--- src/rtl/pc_fetch_unit_pkg.sv ---
`default_nettype none
// ============================================================================
//  Module   : pc_fetch_unit_pkg
//  Purpose  : Shared defines for the fetch stage. Holds the next-PC selector
//             codes, the fetch FSM state encodings and the default addresses.
//  Revision : 1.0  initial release
// ============================================================================
package pc_fetch_unit_pkg;

  // Next-PC source selectors used by the ID-stage next-PC mux
  localparam logic [1:0] NPC_PC4    = 2'd0;
  localparam logic [1:0] NPC_BRANCH = 2'd1;
  localparam logic [1:0] NPC_JUMP   = 2'd2;
  localparam logic [1:0] NPC_JR     = 2'd3;

  // Fetch FSM state encodings
  typedef enum logic [0:0] {
    PCU_RUN     = 1'b0,
    PCU_HANDLER = 1'b1
  } pcu_state_t;

  // Default addresses and the fetch-side exception code
  localparam logic [31:0] C_RESET_PC   = 32'h0000_3000;
  localparam logic [31:0] C_HANDLER_PC = 32'h0000_4180;
  localparam logic [31:0] C_IM_LO      = 32'h0000_3000;
  localparam logic [31:0] C_IM_HI      = 32'h0000_6FFF;
  localparam logic [4:0]  C_EXC_ADEL   = 5'd4;

endpackage
`default_nettype wire

--- src/rtl/fetch_addr_check.sv ---
`default_nettype none
// ============================================================================
//  Module   : fetch_addr_check
//  Purpose  : Combinational alignment/range checker. Flags an address that is
//             not word aligned or lies outside [LO, HI]. The same block serves
//             data-side AdEL/AdES by passing a different code and window.
//  Revision : 1.0  initial release
// ============================================================================
module fetch_addr_check #(
  parameter logic [31:0] LO       = 32'h0000_3000,
  parameter logic [31:0] HI       = 32'h0000_6FFF,
  parameter logic [4:0]  EXC_CODE = 5'd4
) (
  input  logic [31:0] addr,
  output logic        exc_valid,
  output logic [4:0]  exc_code
);

  logic w_misaligned;
  logic w_out_of_range;

  // Unsigned 32-bit comparisons; the code is zero whenever no fault is present
  always_comb begin
    w_misaligned   = (addr[1:0] != 2'b00);
    w_out_of_range = (addr < LO) || (addr > HI);
    exc_valid      = w_misaligned || w_out_of_range;
    exc_code       = exc_valid ? EXC_CODE : 5'd0;
  end

endmodule
`default_nettype wire

--- src/rtl/pc_fetch_unit.sv ---
`default_nettype none
// ============================================================================
//  Module   : pc_fetch_unit
//  Purpose  : F-stage PC register with redirect selection (reset, exception
//             entry, eret, stall, normal advance), fetch AdEL flagging,
//             delay-slot flag, handler-mode FSM and a retired-fetch counter.
//  Revision : 1.0  initial release
// ============================================================================
module pc_fetch_unit
  import pc_fetch_unit_pkg::*;
#(
  parameter logic [31:0] RESET_PC   = C_RESET_PC,
  parameter logic [31:0] HANDLER_PC = C_HANDLER_PC,
  parameter logic [31:0] IM_LO      = C_IM_LO,
  parameter logic [31:0] IM_HI      = C_IM_HI,
  parameter logic [4:0]  EXC_ADEL   = C_EXC_ADEL
) (
  input  logic        clk,
  input  logic        reset,
  input  logic        stall,
  input  logic [31:0] nextPC,
  input  logic        jump_D,
  input  logic        eret_D,
  input  logic [31:0] EPC,
  input  logic        req,
  output logic [31:0] PC_F,
  output logic        kill_F,
  output logic        excValid_F,
  output logic [4:0]  ExcCode_F,
  output logic        BD_F,
  output logic        in_handler,
  output logic [31:0] fetch_count
);

  logic [31:0] r_pc;
  logic [31:0] r_fetch_count;
  pcu_state_t  r_state;

  pcu_state_t  w_state_next;
  logic [31:0] w_pc_next;
  logic        w_count_en;

  fetch_addr_check #(
    .LO       (IM_LO),
    .HI       (IM_HI),
    .EXC_CODE (EXC_ADEL)
  ) u_fetch_addr_check (
    .addr      (r_pc),
    .exc_valid (excValid_F),
    .exc_code  (ExcCode_F)
  );

  // Redirect priority req > eret > stall > advance; req and eret both beat a stall
  always_comb begin
    w_pc_next = nextPC;
    if (req) begin
      w_pc_next = HANDLER_PC;
    end else if (eret_D) begin
      w_pc_next = EPC;
    end else if (stall) begin
      w_pc_next = r_pc;
    end
  end

  // FSM next state: req always lands in HANDLER (no nesting); eret leaves it only without req
  always_comb begin
    w_state_next = r_state;
    case (r_state)
      PCU_RUN: begin
        if (req) begin
          w_state_next = PCU_HANDLER;
        end
      end
      PCU_HANDLER: begin
        if (!req && eret_D) begin
          w_state_next = PCU_RUN;
        end
      end
      default: w_state_next = PCU_RUN;
    endcase
  end

  // Squash the F instruction on its own fetch fault or on an eret redirect (no delay slot)
  always_comb begin
    kill_F     = excValid_F | eret_D;
    BD_F       = jump_D;
    in_handler = (r_state == PCU_HANDLER);
    w_count_en = !stall && !req && !kill_F;
  end

  // PC register, FSM state and retired-fetch counter; reset discards any same-cycle redirect
  always_ff @(posedge clk) begin
    if (!reset) begin
      r_pc          <= RESET_PC;
      r_state       <= PCU_RUN;
      r_fetch_count <= 32'd0;
    end else begin
      r_pc    <= w_pc_next;
      r_state <= w_state_next;
      if (w_count_en) begin
        r_fetch_count <= r_fetch_count + 32'd1;
      end
    end
  end

  assign PC_F        = r_pc;
  assign fetch_count = r_fetch_count;

endmodule
`default_nettype wire

--- config.mk ---
export PLATFORM = ihp-sg13g2
export DESIGN_NAME = pc_fetch_unit
export DESIGN_NICKNAME = d
export VERILOG_FILES = /design/src/rtl/pc_fetch_unit_pkg.sv /design/src/rtl/fetch_addr_check.sv /design/src/rtl/pc_fetch_unit.sv
export SDC_FILE = /design/constraint.sdc
export NUM_CORES = 1
export LEC_CHECK = 0
export BUFFER_PORTS_ARGS = -buffer_cell sg13g2_buf_2
export CORE_MARGIN = 17
export CORE_UTILIZATION = 25
export CTS_CLUSTER_DIAMETER = 30
export DETAILED_ROUTE_END_ITERATION = 8
export GPL_TIMING_DRIVEN = 0
export PLACE_DENSITY = 0.56
export SLEW_MARGIN = 30
export SYNTH_ARGS = -nofsm -noshare
export SYNTH_HDL_FRONTEND = slang
export SYNTH_SLANG_ARGS = --single-unit
--- constraint.sdc ---
create_clock -name clk -period 1.6 [get_ports clk]
set_input_delay 0.24 -clock clk [delete_from_list [all_inputs] [get_ports clk]]
set_output_delay 0.24 -clock clk [all_outputs]
set_load 0.05 [all_outputs]
Word level (Yosys, flattened, before mapping)
Index checks and enable logic that the tools add are counted.
{ "op_classes": {"n_addsub": 1, "n_lt_le_gt_ge": 2, "eq_ne": 2, "muxes": 7, "bitwise": 3, "reduce_logical": 10} }
{ "ops": {"columns": ["op", "count"], "rows": [
  ["$mux 32", 2],
  ["$add 32x1->32 const B", 1],
  ["$gt 32x15->1 const B", 1],
  ["$lt 32x14->1 const B", 1],
  ["$mux 15", 1],
  ["$logic_and 1x1->1", 3],
  ["$logic_not 1->1", 3],
  ["$mux 3", 1],
  ["$ne 3x1->1 const B", 1],
  ["$logic_or 1x1->1", 2],
  ["$mux 1", 2],
  ["$ne 2x1->1 const B", 1],
  ["$not 1->1", 2],
  ["$pmux 1 s2", 1],
  ["$reduce_bool 2->1", 1],
  ["$reduce_or 2->1", 1],
  ["$or 1x1->1", 1]
]} }
{ "totals": {"ff_bits": 65, "inputBits": 70, "elab_cells": 29} }

Longest topological paths before layout
Gate-level depths: netlist of run 1.
{ "depth": {"ltp_word": 6, "ltp_mapped": 8, "depth_no_buf": 5} }

Hierarchy
A second synthesis of run 1 with hierarchy kept.
{ "hier_totals": {"hier_cells": 390, "area_unflattened_um2": 6555.4} }
{ "modules_own_cells": {"columns": ["module", "instances", "cells_each", "area_per_inst_um2", "seq_area_each_um2"], "rows": [
  ["pc_fetch_unit", 1, 375, 6392.1, 3184.3],
  ["fetch_addr_check", 1, 15, 163.3, 0.0]
]} }

Least setup slack after synthesis of run 1
OpenSTA, ideal clock, no wires.
{ "synth_timing": {"path_type": "reg-to-output", "startpoint": "register r_pc[19], in the netlist PC_F[19]", "endpoint": "output kill_F", "arrival_ns": 1.244, "t_required_ns": 1.360, "slack_ns": 0.116, "stages_incl_launch_ff": 5, "path_buffers": 0, "cell_sequence": "dfrbpq_1 nor4_1 nand2_2 or3_1 nand2b_1"} }
{ "synth_via": {"elab_chain_cells": 4, "word_cells_on_any_way": 5, "cone_classes": "order compare (2); bitwise (1); reduce/logical (2)"} }
{ "synth_rtl": {"columns": ["item", "line_no", "rtl"], "rows": [
  ["start, declared", "pc_fetch_unit.sv:35", "logic [31:0] r_pc;"],
  ["start signal, assigned", "pc_fetch_unit.sv:98", "r_pc <= w_pc_next;"],
  ["$lt 32x14->1 or $gt 32x15->1 (tied branches)", "fetch_addr_check.sv:25", "w_out_of_range = (addr < LO) || (addr > HI);"],
  ["$logic_or 1x1->1 (*)", "fetch_addr_check.sv:25", null],
  ["$logic_or 1x1->1 (*)", "fetch_addr_check.sv:26", "exc_valid = w_misaligned || w_out_of_range;"],
  ["via excValid_F", "pc_fetch_unit.sv:28", "output logic excValid_F,"],
  ["$or 1x1->1 (*)", "pc_fetch_unit.sv:85", "kill_F = excValid_F | eret_D;"],
  ["end, declared", "pc_fetch_unit.sv:27", "output logic kill_F,"]
]} }
The timed path passes the listed nets; every way through them passes the cells marked *.

Worst setup path in the final report of run 1
{ "layout_timing": {"startpoint": "register r_pc[28], in the netlist PC_F[28]", "endpoint": "output kill_F"} }
{ "layout_via": {"elab_chain_cells": 4, "word_cells_on_any_way": 5, "cone_classes": "order compare (2); bitwise (1); reduce/logical (2)"} }
{ "layout_rtl": {"columns": ["item", "line_no"], "rows": [
  ["$lt 32x14->1 or $gt 32x15->1 (tied branches)", "fetch_addr_check.sv:25"],
  ["$logic_or 1x1->1 (*)", "fetch_addr_check.sv:25"],
  ["$logic_or 1x1->1 (*)", "fetch_addr_check.sv:26"],
  ["$or 1x1->1 (*)", "pc_fetch_unit.sv:85"]
]} }
Every way passes the cells marked *; elsewhere a longest branch is shown, timed or not.

==> out/summary.md, run 1 <==
The detailed-route via count was 3518; the final sum of negative setup slack was 0 ns. The worst-case IR drop observed on VDD is 5.12 mV. Count of buffer and inverter cells on the critical path: 2. Clock-pin slew was measured on the worst setup and hold paths at 0.03 ns.

In the routed design, unresolved DRC markers number 0. CTS placed an instance of buf_8 at the clock tree root. Hold violation total from the final report: 0. The floorplan step defined a die boundary enclosing 0.0389 mm².

The signal on the critical path passes through nor4_2 -> nand3_1 -> buf_1 -> or3_1 -> nand2b_1 -> buf_8. Most repeated cell in the gate-level netlist after synthesis: nand2_1. Setup repair after global routing could not meet its margin everywhere.

Subtracting the final worst setup slack from the clock period gives 1.57 ns. The worst hold path class was input port to flip-flop. Max-fanout violation count: 1. CTS H-tree depth: 4. The cell area that synthesis handed to floorplanning was 0.00665 mm². The starting density of the core is 0.258, and the worst-skew pair later-pin latency is 0.30 ns. The tools report the worst-case setup slack after placement as -0.0771 ns.

TritonCTS built the clock tree. During placement, the flow inserted port buffers numbering 135. The run gives 732 as the final net count. The post-DP HPWL was 14.2 mm. The commonest cells after synthesis are nand2_1, dfrbpq_1, a21oi_1, mux2_1, o21ai_1. Max-slew violation count: 0.

The clock passes through at most 2 buffers. Data arrives at the worst endpoint at 1.33 ns. For the final database, setup skew stands at 0.00707 ns. Fill cells in the final layout number 1703.

The largest total area in the synthesized netlist belongs to dfrbpq_1. Critical path class: flip-flop to primary output. Number of global-route vias before repair: 3764. The layout overhead on the synthesized area works out to 43.2%.

Setup slack on the critical path of the routed design comes to 0.0339 ns. The number of setup violations in the final report was 0. After detailed routing, the average wire length per cell comes to 25.7 µm. Most instantiated flip-flop cell in the synthesis netlist: dfrbpq_1. The core footprint came out at 0.0258 mm².

The floorplan has 42 rows. The logs give 0.893 for the headroom to the max-slew limit and 0.479 for the share of synthesized area occupied by flip-flops and latches. The fraction of the core area covered by cells at the end of the flow was 0.369; the cell count after synthesis was 406. The post-synthesis area per instance works out to 16.4 µm². In this run the remaining antenna-violating nets after routing total 0. Proportion of netlist area held by the largest area contributor: 0.479. The total wire length was 17.4 mm. The number of violations reported at the end of detailed-routing iteration 0 is 83, and the total global routing track utilization is 0.0597.

The vias per cell came out at 5.21. Entering global routing, the biggest net connects 17 pins. The checks that failed: fanout limit.

The run gives 0 as the final antenna diode count. The run finished, with violations left. The cell family contributing the most delay on the critical path is simple AND/OR/NAND/NOR gates. Tap insertion was completed with 0 tapcells. The measured slew at the worst slew-check pin works out to 0.269 ns. The tools report the CTS buffer count as 17. Power spread over the standard cell area amounts to 505 mW/mm². Longest individual stage delay on the worst path: 0.21 ns. STA classifies the critical path endpoint as a primary output. The initial antenna violation count is 0. For the global-route wire length before repair, the log shows 26.1 mm.

The ratio of cells with drive above 1 in the final layout was 0.270; the cell leakage power was 1060 nW. Of all nets on the critical path, the largest fanout is 3. In the post-synthesis netlist, the biggest area contributors are dfrbpq_1, mux2_1, nand2_1. The die is 197 µm wide.

The slowest stage of the critical path is the nor4_2 cell. The run gives 4 as the length of the first detailed-routing pass in iterations. The synthesized netlist contains 30 unique library cells.

The number of top-level pins came out at 143. The total overflow left after global routing is 0. The congestion estimate from routability-driven global placement came to 0.599.

The number of warnings printed during yosys synthesis is 1. Max-capacitance violation count: 0. The upper clock frequency limit is 639 MHz. For this design, the sink count on the clock tree is 65.

STA classifies the critical path startpoint as a flip-flop. The post-route clock period utilization works out to 0.979. The worst path required time is 1.36 ns, and the vertical die dimension is 197 µm. Synthesis inferred 65 register bits.
area by class of cell:
type | count | area (µm²) | share of cell area
plain buffers | 30 | 274 | 0.0288
multi-input cells | 290 | 3100 | 0.325
tie cells | 69 | 501 | 0.0526
clock inverters | 15 | 81.6 | 0.00857
inverters | 19 | 103 | 0.0109
flip-flops and latches | 65 | 3200 | 0.335
clock buffers | 17 | 749 | 0.0787
repair buffers | 170 | 1530 | 0.160
worst paths after layout:
check	startpoint	end	slack (ns)	depth (start not counted)
worst max register to register	PC_F[28]	fetch_count[24]	0.09	10
worst min register to register	in_handler	in_handler	0.32	2
worst max-delay path	PC_F[28]	kill_F	0.03	6
worst min-delay path	EPC[30]	PC_F[30]	0.12	3
layer usage:
| layer | vias to the layer above | wire length (µm) | track usage |
|---|---|---|---|
| Metal1 | 1916 | - | - |
| Metal2 | 1567 | 8970 | 0.141 |
| Metal3 | 35 | 8240 | 0.101 |
| Metal4 | 0 | 156 | 0.00102 |
| Metal5 | - | 0 | 0 |
power breakdown:
part	switching [mW]	total, mW	internal (mW)
combinational	0.230	0.391	0.160
clock	0.631	2.15	1.52
sequential	0.0192	2.26	2.24
total	0.881	4.81	3.93
cell usage in the layout (no fill, tap or decap), types with 4 or more instances in the layout:
cell	Yosys	routed
and2_1	9	9
mux2_1	41	41
nand2b_1	6	6
tielo	1	4
o21ai_1	26	26
nand3b_1	6	6
nand3_1	9	9
inv_1	19	34
buf_16	0	16
or3_1	11	11
nor4_2	5	6
buf_4	5	9
nor3_1	5	4
nor2_1	17	17
buf_1	22	51
nand2_1	70	70
dfrbpq_2	0	6
tiehi	1	65
buf_2	2	138
a21oi_1	53	53
nand4_1	12	12
dfrbpq_1	65	59
metrics by stage:
step | cells | hold WS, ns | instance area, µm² | power, mW
3_3_place_gp | 608 | 0.311 | 8360 | 2.64
2_1_floorplan | 473 | 0.321 | 7140 | 2.51
4_1_cts | 666 | 0.102 | 9410 | 4.84
5_1_grt | 675 | 0.0925 | 9530 | 4.95
3_5_place_dp | 630 | 0.318 | 8520 | 2.65
6_report | 675 | 0.120 | 9530 | 4.81
repair_timing:
action | 4_1_cts | 5_1_grt
setup buffers | 4 | 9
gates resized for setup | 2 | 14
hold buffers | 0 | 0
pin swaps | 6 | 8
endpoints found under the setup margin | 13 | 19
endpoints found under the hold margin | 0 | 0
flip-flops by register name (all words and copies together), names as in the netlist:
name,cells
PC_F,32
in_handler,1
fetch_count,32
logic make-up after synthesis:
| group | count (synthesis) | share of synthesized area |
|---|---|---|
| simple gates | 166 | 0.234 |
| other cells | 2 | 0.00218 |
| buf+inv | 49 | 0.0567 |
| compound gates | 79 | 0.108 |
| mux | 41 | 0.112 |
| xor+xnor | 4 | 0.00873 |
| flops | 65 | 0.479 |
worst min-delay path: cells and delay by family:
kind	cells	cell delay (ns)
AO/OA/AOI/OAI	1	0.05
buffers and inverters	1	0.06
AND/OR/NAND/NOR	1	0.04
Note: power is estimated with default switching activity, not from simulation.
==> inputs of run 2 (changes only) <==
--- a/config.mk
+++ b/config.mk
@@ -6,7 +6,7 @@
 export NUM_CORES = 1
 export LEC_CHECK = 0
 export BUFFER_PORTS_ARGS = -buffer_cell sg13g2_buf_2
-export CORE_MARGIN = 17
+export CORE_MARGIN = 20
 export CORE_UTILIZATION = 25
 export CTS_CLUSTER_DIAMETER = 30
 export DETAILED_ROUTE_END_ITERATION = 8
==> out/summary.md, run 2 (same netlist as run 1, synthesis figures left out) <==
The flow ran to the end, but the final reports show violations. The final reports fail on fanout limit. The total length of routed Metal4 wires came out at 90 µm (-42%). The fill cell total of the finished layout came out at 1705 (+0.12%). The run gives 3777 (+0.35%) as the number of global-route vias before repair. The global placer's final weighted congestion came out at 0.596 (-0.62%). For the CTS sink count, the log shows 65 (unchanged).

The logs give 0 (unchanged) for the DRC violation count after routing and 127 (+53%) for the number of violations reported at the end of detailed-routing iteration 0. The tree is rooted in a buf_8. The number of buffers added to fix hold violations after cts is 0 (unchanged), and the maximum vdd ir drop is 6.91 mV (+35%).

STA classifies the critical path endpoint as a primary output. The arrival time at the worst endpoint came out at 1.30 ns (-0.03 ns). The total global routing track utilization came out at 0.0602 (+0.000512). For the worst path required time, the log shows 1.36 ns (about the same). The tools report the number of setup violations in the final report as 0 (unchanged). The run gives 3.92 mW (-0.14%) as the cell-internal power. The launch point of the worst hold path is EPC[2].

The clock transition at the register clock pins on the worst setup and hold paths after CTS was 0.03 ns (about the same). The library cell used most frequently in the layout, excluding fill and tap cells, is buf_2. The tools report the fraction of the core area covered by cells at the end of the flow as 0.368 (-0.00119).

The logs give 0 (unchanged) for the number of nets still failing antenna checks after routing and 0.0413 mm² (+6.2%) for the area of the die. The power per unit of standard cell area was 505 mW/mm² (+0.16%); the starting density of the core was 0.258 (unchanged). The worst register-to-register path begins at PC_F[27].

TritonCTS built the clock tree. The critical path starts at PC_F[27]. The critical path is of the flip-flop to primary output type. The logs give 0.0258 mm² (unchanged) for the core footprint and 1070 nW (+0.26%) for the cell leakage power. The tools report the final net count as 727 (-0.68%). The maximum number of pins on one net before global-route repair came out at 17 (unchanged).

The min-delay analysis places its worst path in the category input port to flip-flop. STA classifies the critical path startpoint as a flip-flop. The vias per cell is 5.22 (+0.17%), and the total wire length is 18.1 mm (+4.0%).

The switching share of power was 0.183 (-0.000185); the ratio of cells with drive above 1 in the final layout was 0.266 (-0.00396). The run gives 0.0557 ns (+0.0218 ns) as the worst-case setup margin in the final layout. The hold violation total from the final report came out at 0 (unchanged).

The number of top-level pins is 143 (unchanged), and the wire length on Metal3 is 8.49 mm (+3.1%). Vertical die dimension: 203 µm (+3.0%). The shortest clock period the worst path allows after layout was 1.54 ns (-0.0218 ns). The run gives 0.00294 ns (-0.00413 ns) as the worst clock skew. The detailed-routing wirelength on Metal2 was 9.47 mm (+5.6%).

The tools report the detailed-route via count as 3498 (-0.57%). The count of standard-cell rows came out at 42 (unchanged). The logs give 0.119 ns (-0.00156 ns) for the worst hold-check slack and 0 (unchanged) for the max-capacitance violation count. The max-slew violation count was 0 (unchanged). Setup repair after global routing could not meet its margin everywhere. The sequential group share of total power was 0.471 (about the same); the clock network power share was 0.449 (about the same).

The CTS buffer count is 17 (unchanged). The global-route wire length before repair is 27.5 mm (+5.3%). The final routed wire length divided by cell count came out at 27.0 µm (+4.8%).

The length of the first detailed-routing pass in iterations came out at 4 (unchanged). The power share of the combinational group was 0.080 (about the same). Post-route clock period utilization: 0.965 (-0.0136).

The layout overhead on the synthesized area is 42.7%, and the number of tap instances is 0 (unchanged). The tools report the worst-case setup slack after placement as -0.128 ns (-0.0514 ns). The headroom to the max-slew limit came out at 0.897 (+0.00476). The run gives 14.9 mm (+4.9%) as the post-DP HPWL. The switching power was 0.878 mW (-0.26%); the initial antenna violation count was 0 (unchanged). The top cell types in the final layout, fill and taps aside, are buf_2, nand2_1, tiehi. The deepest clock path buffer count is 2 (unchanged), and the horizontal die dimension is 203 µm (+3.0%). The total cell area at the placement stage was 0.00852 mm² (unchanged); the worst-skew pair later-pin latency was 0.30 ns (about the same). The measured slew at the worst slew-check pin was 0.257 ns (-0.0119 ns); the CTS H-tree depth was 4 (unchanged).

The number of I/O port buffers came out at 135 (unchanged). The residual overflow from global routing was 0 (unchanged). The run gives 0.00949 mm² (-0.32%) as the area of all placed cells without fillers. The highest net fanout along the worst path was 3 (unchanged); the final antenna diode count was 0 (unchanged). The max-fanout violation count was 1 (unchanged); the upper clock frequency limit was 648 MHz (+1.4%).
[run 2: layout make-up]
| class | instances | area [µm²] | share of cell area |
|---|---|---|---|
| Multi-Input combinational cell | 290 | 3100 | 0.326 |
| Clock inverter | 15 | 81.6 | 0.00860 |
| Timing Repair Buffer | 165 | 1490 | 0.157 |
| Buffer | 30 | 283 | 0.0298 |
| Clock buffer | 17 | 749 | 0.0789 |
| Sequential cell | 65 | 3190 | 0.336 |
| Tie cell | 69 | 501 | 0.0527 |
| Inverter | 19 | 103 | 0.0109 |
[run 2: power by group through the flow]
stage | logic, mW | clock network, mW | registers [mW]
2_1_floorplan | 0.174 | 0 | 2.33
3_3_place_gp | 0.365 | 0 | 2.28
3_5_place_dp | 0.377 | 0 | 2.28
4_1_cts | 0.381 | 2.21 | 2.26
5_1_grt | 0.424 | 2.28 | 2.26
6_report | 0.385 | 2.15 | 2.26
[run 2: critical path, stage by stage (launching register included)]
cell and delay, ns:
dfrbpq_2 0.19, nor4_2 0.22, nand3_1 0.15, or3_1 0.21
nand2b_1 0.13, buf_8 0.11
[run 2: repair_timing]
action	in CTS	in global routing
setup buffers	2	6
pin swaps	3	9
endpoints found under the hold margin	0	0
endpoints found under the setup margin	13	22
gates resized for setup	3	12
[run 2: stage by stage]
step | power (mW) | TNS, ns | cells
after floorplan | 2.51 | 0 | 473
after global placement | 2.64 | 0 | 608
after detailed placement | 2.65 | -0.959 | 630
after CTS | 4.85 | 0 | 664
after global routing | 4.97 | -0.0626 | 670
final | 4.80 | 0 | 670
[run 2: worst paths after layout]
kind	slack (ns)	to	cells after the start
worst max register to register	0.09	fetch_count[16]	8
worst max-delay path	0.06	kill_F	5
worst min register to register	0.31	in_handler	2
worst min-delay path	0.12	PC_F[2]	3
[run 2: per-layer routing]
layer	GRT usage	up-vias	share of wire
Metal5	0	-	0.00028
Metal4	0	2	0.0050
Metal3	0.101	31	0.47
Metal2	0.144	1563	0.52
Metal1	-	1902	-
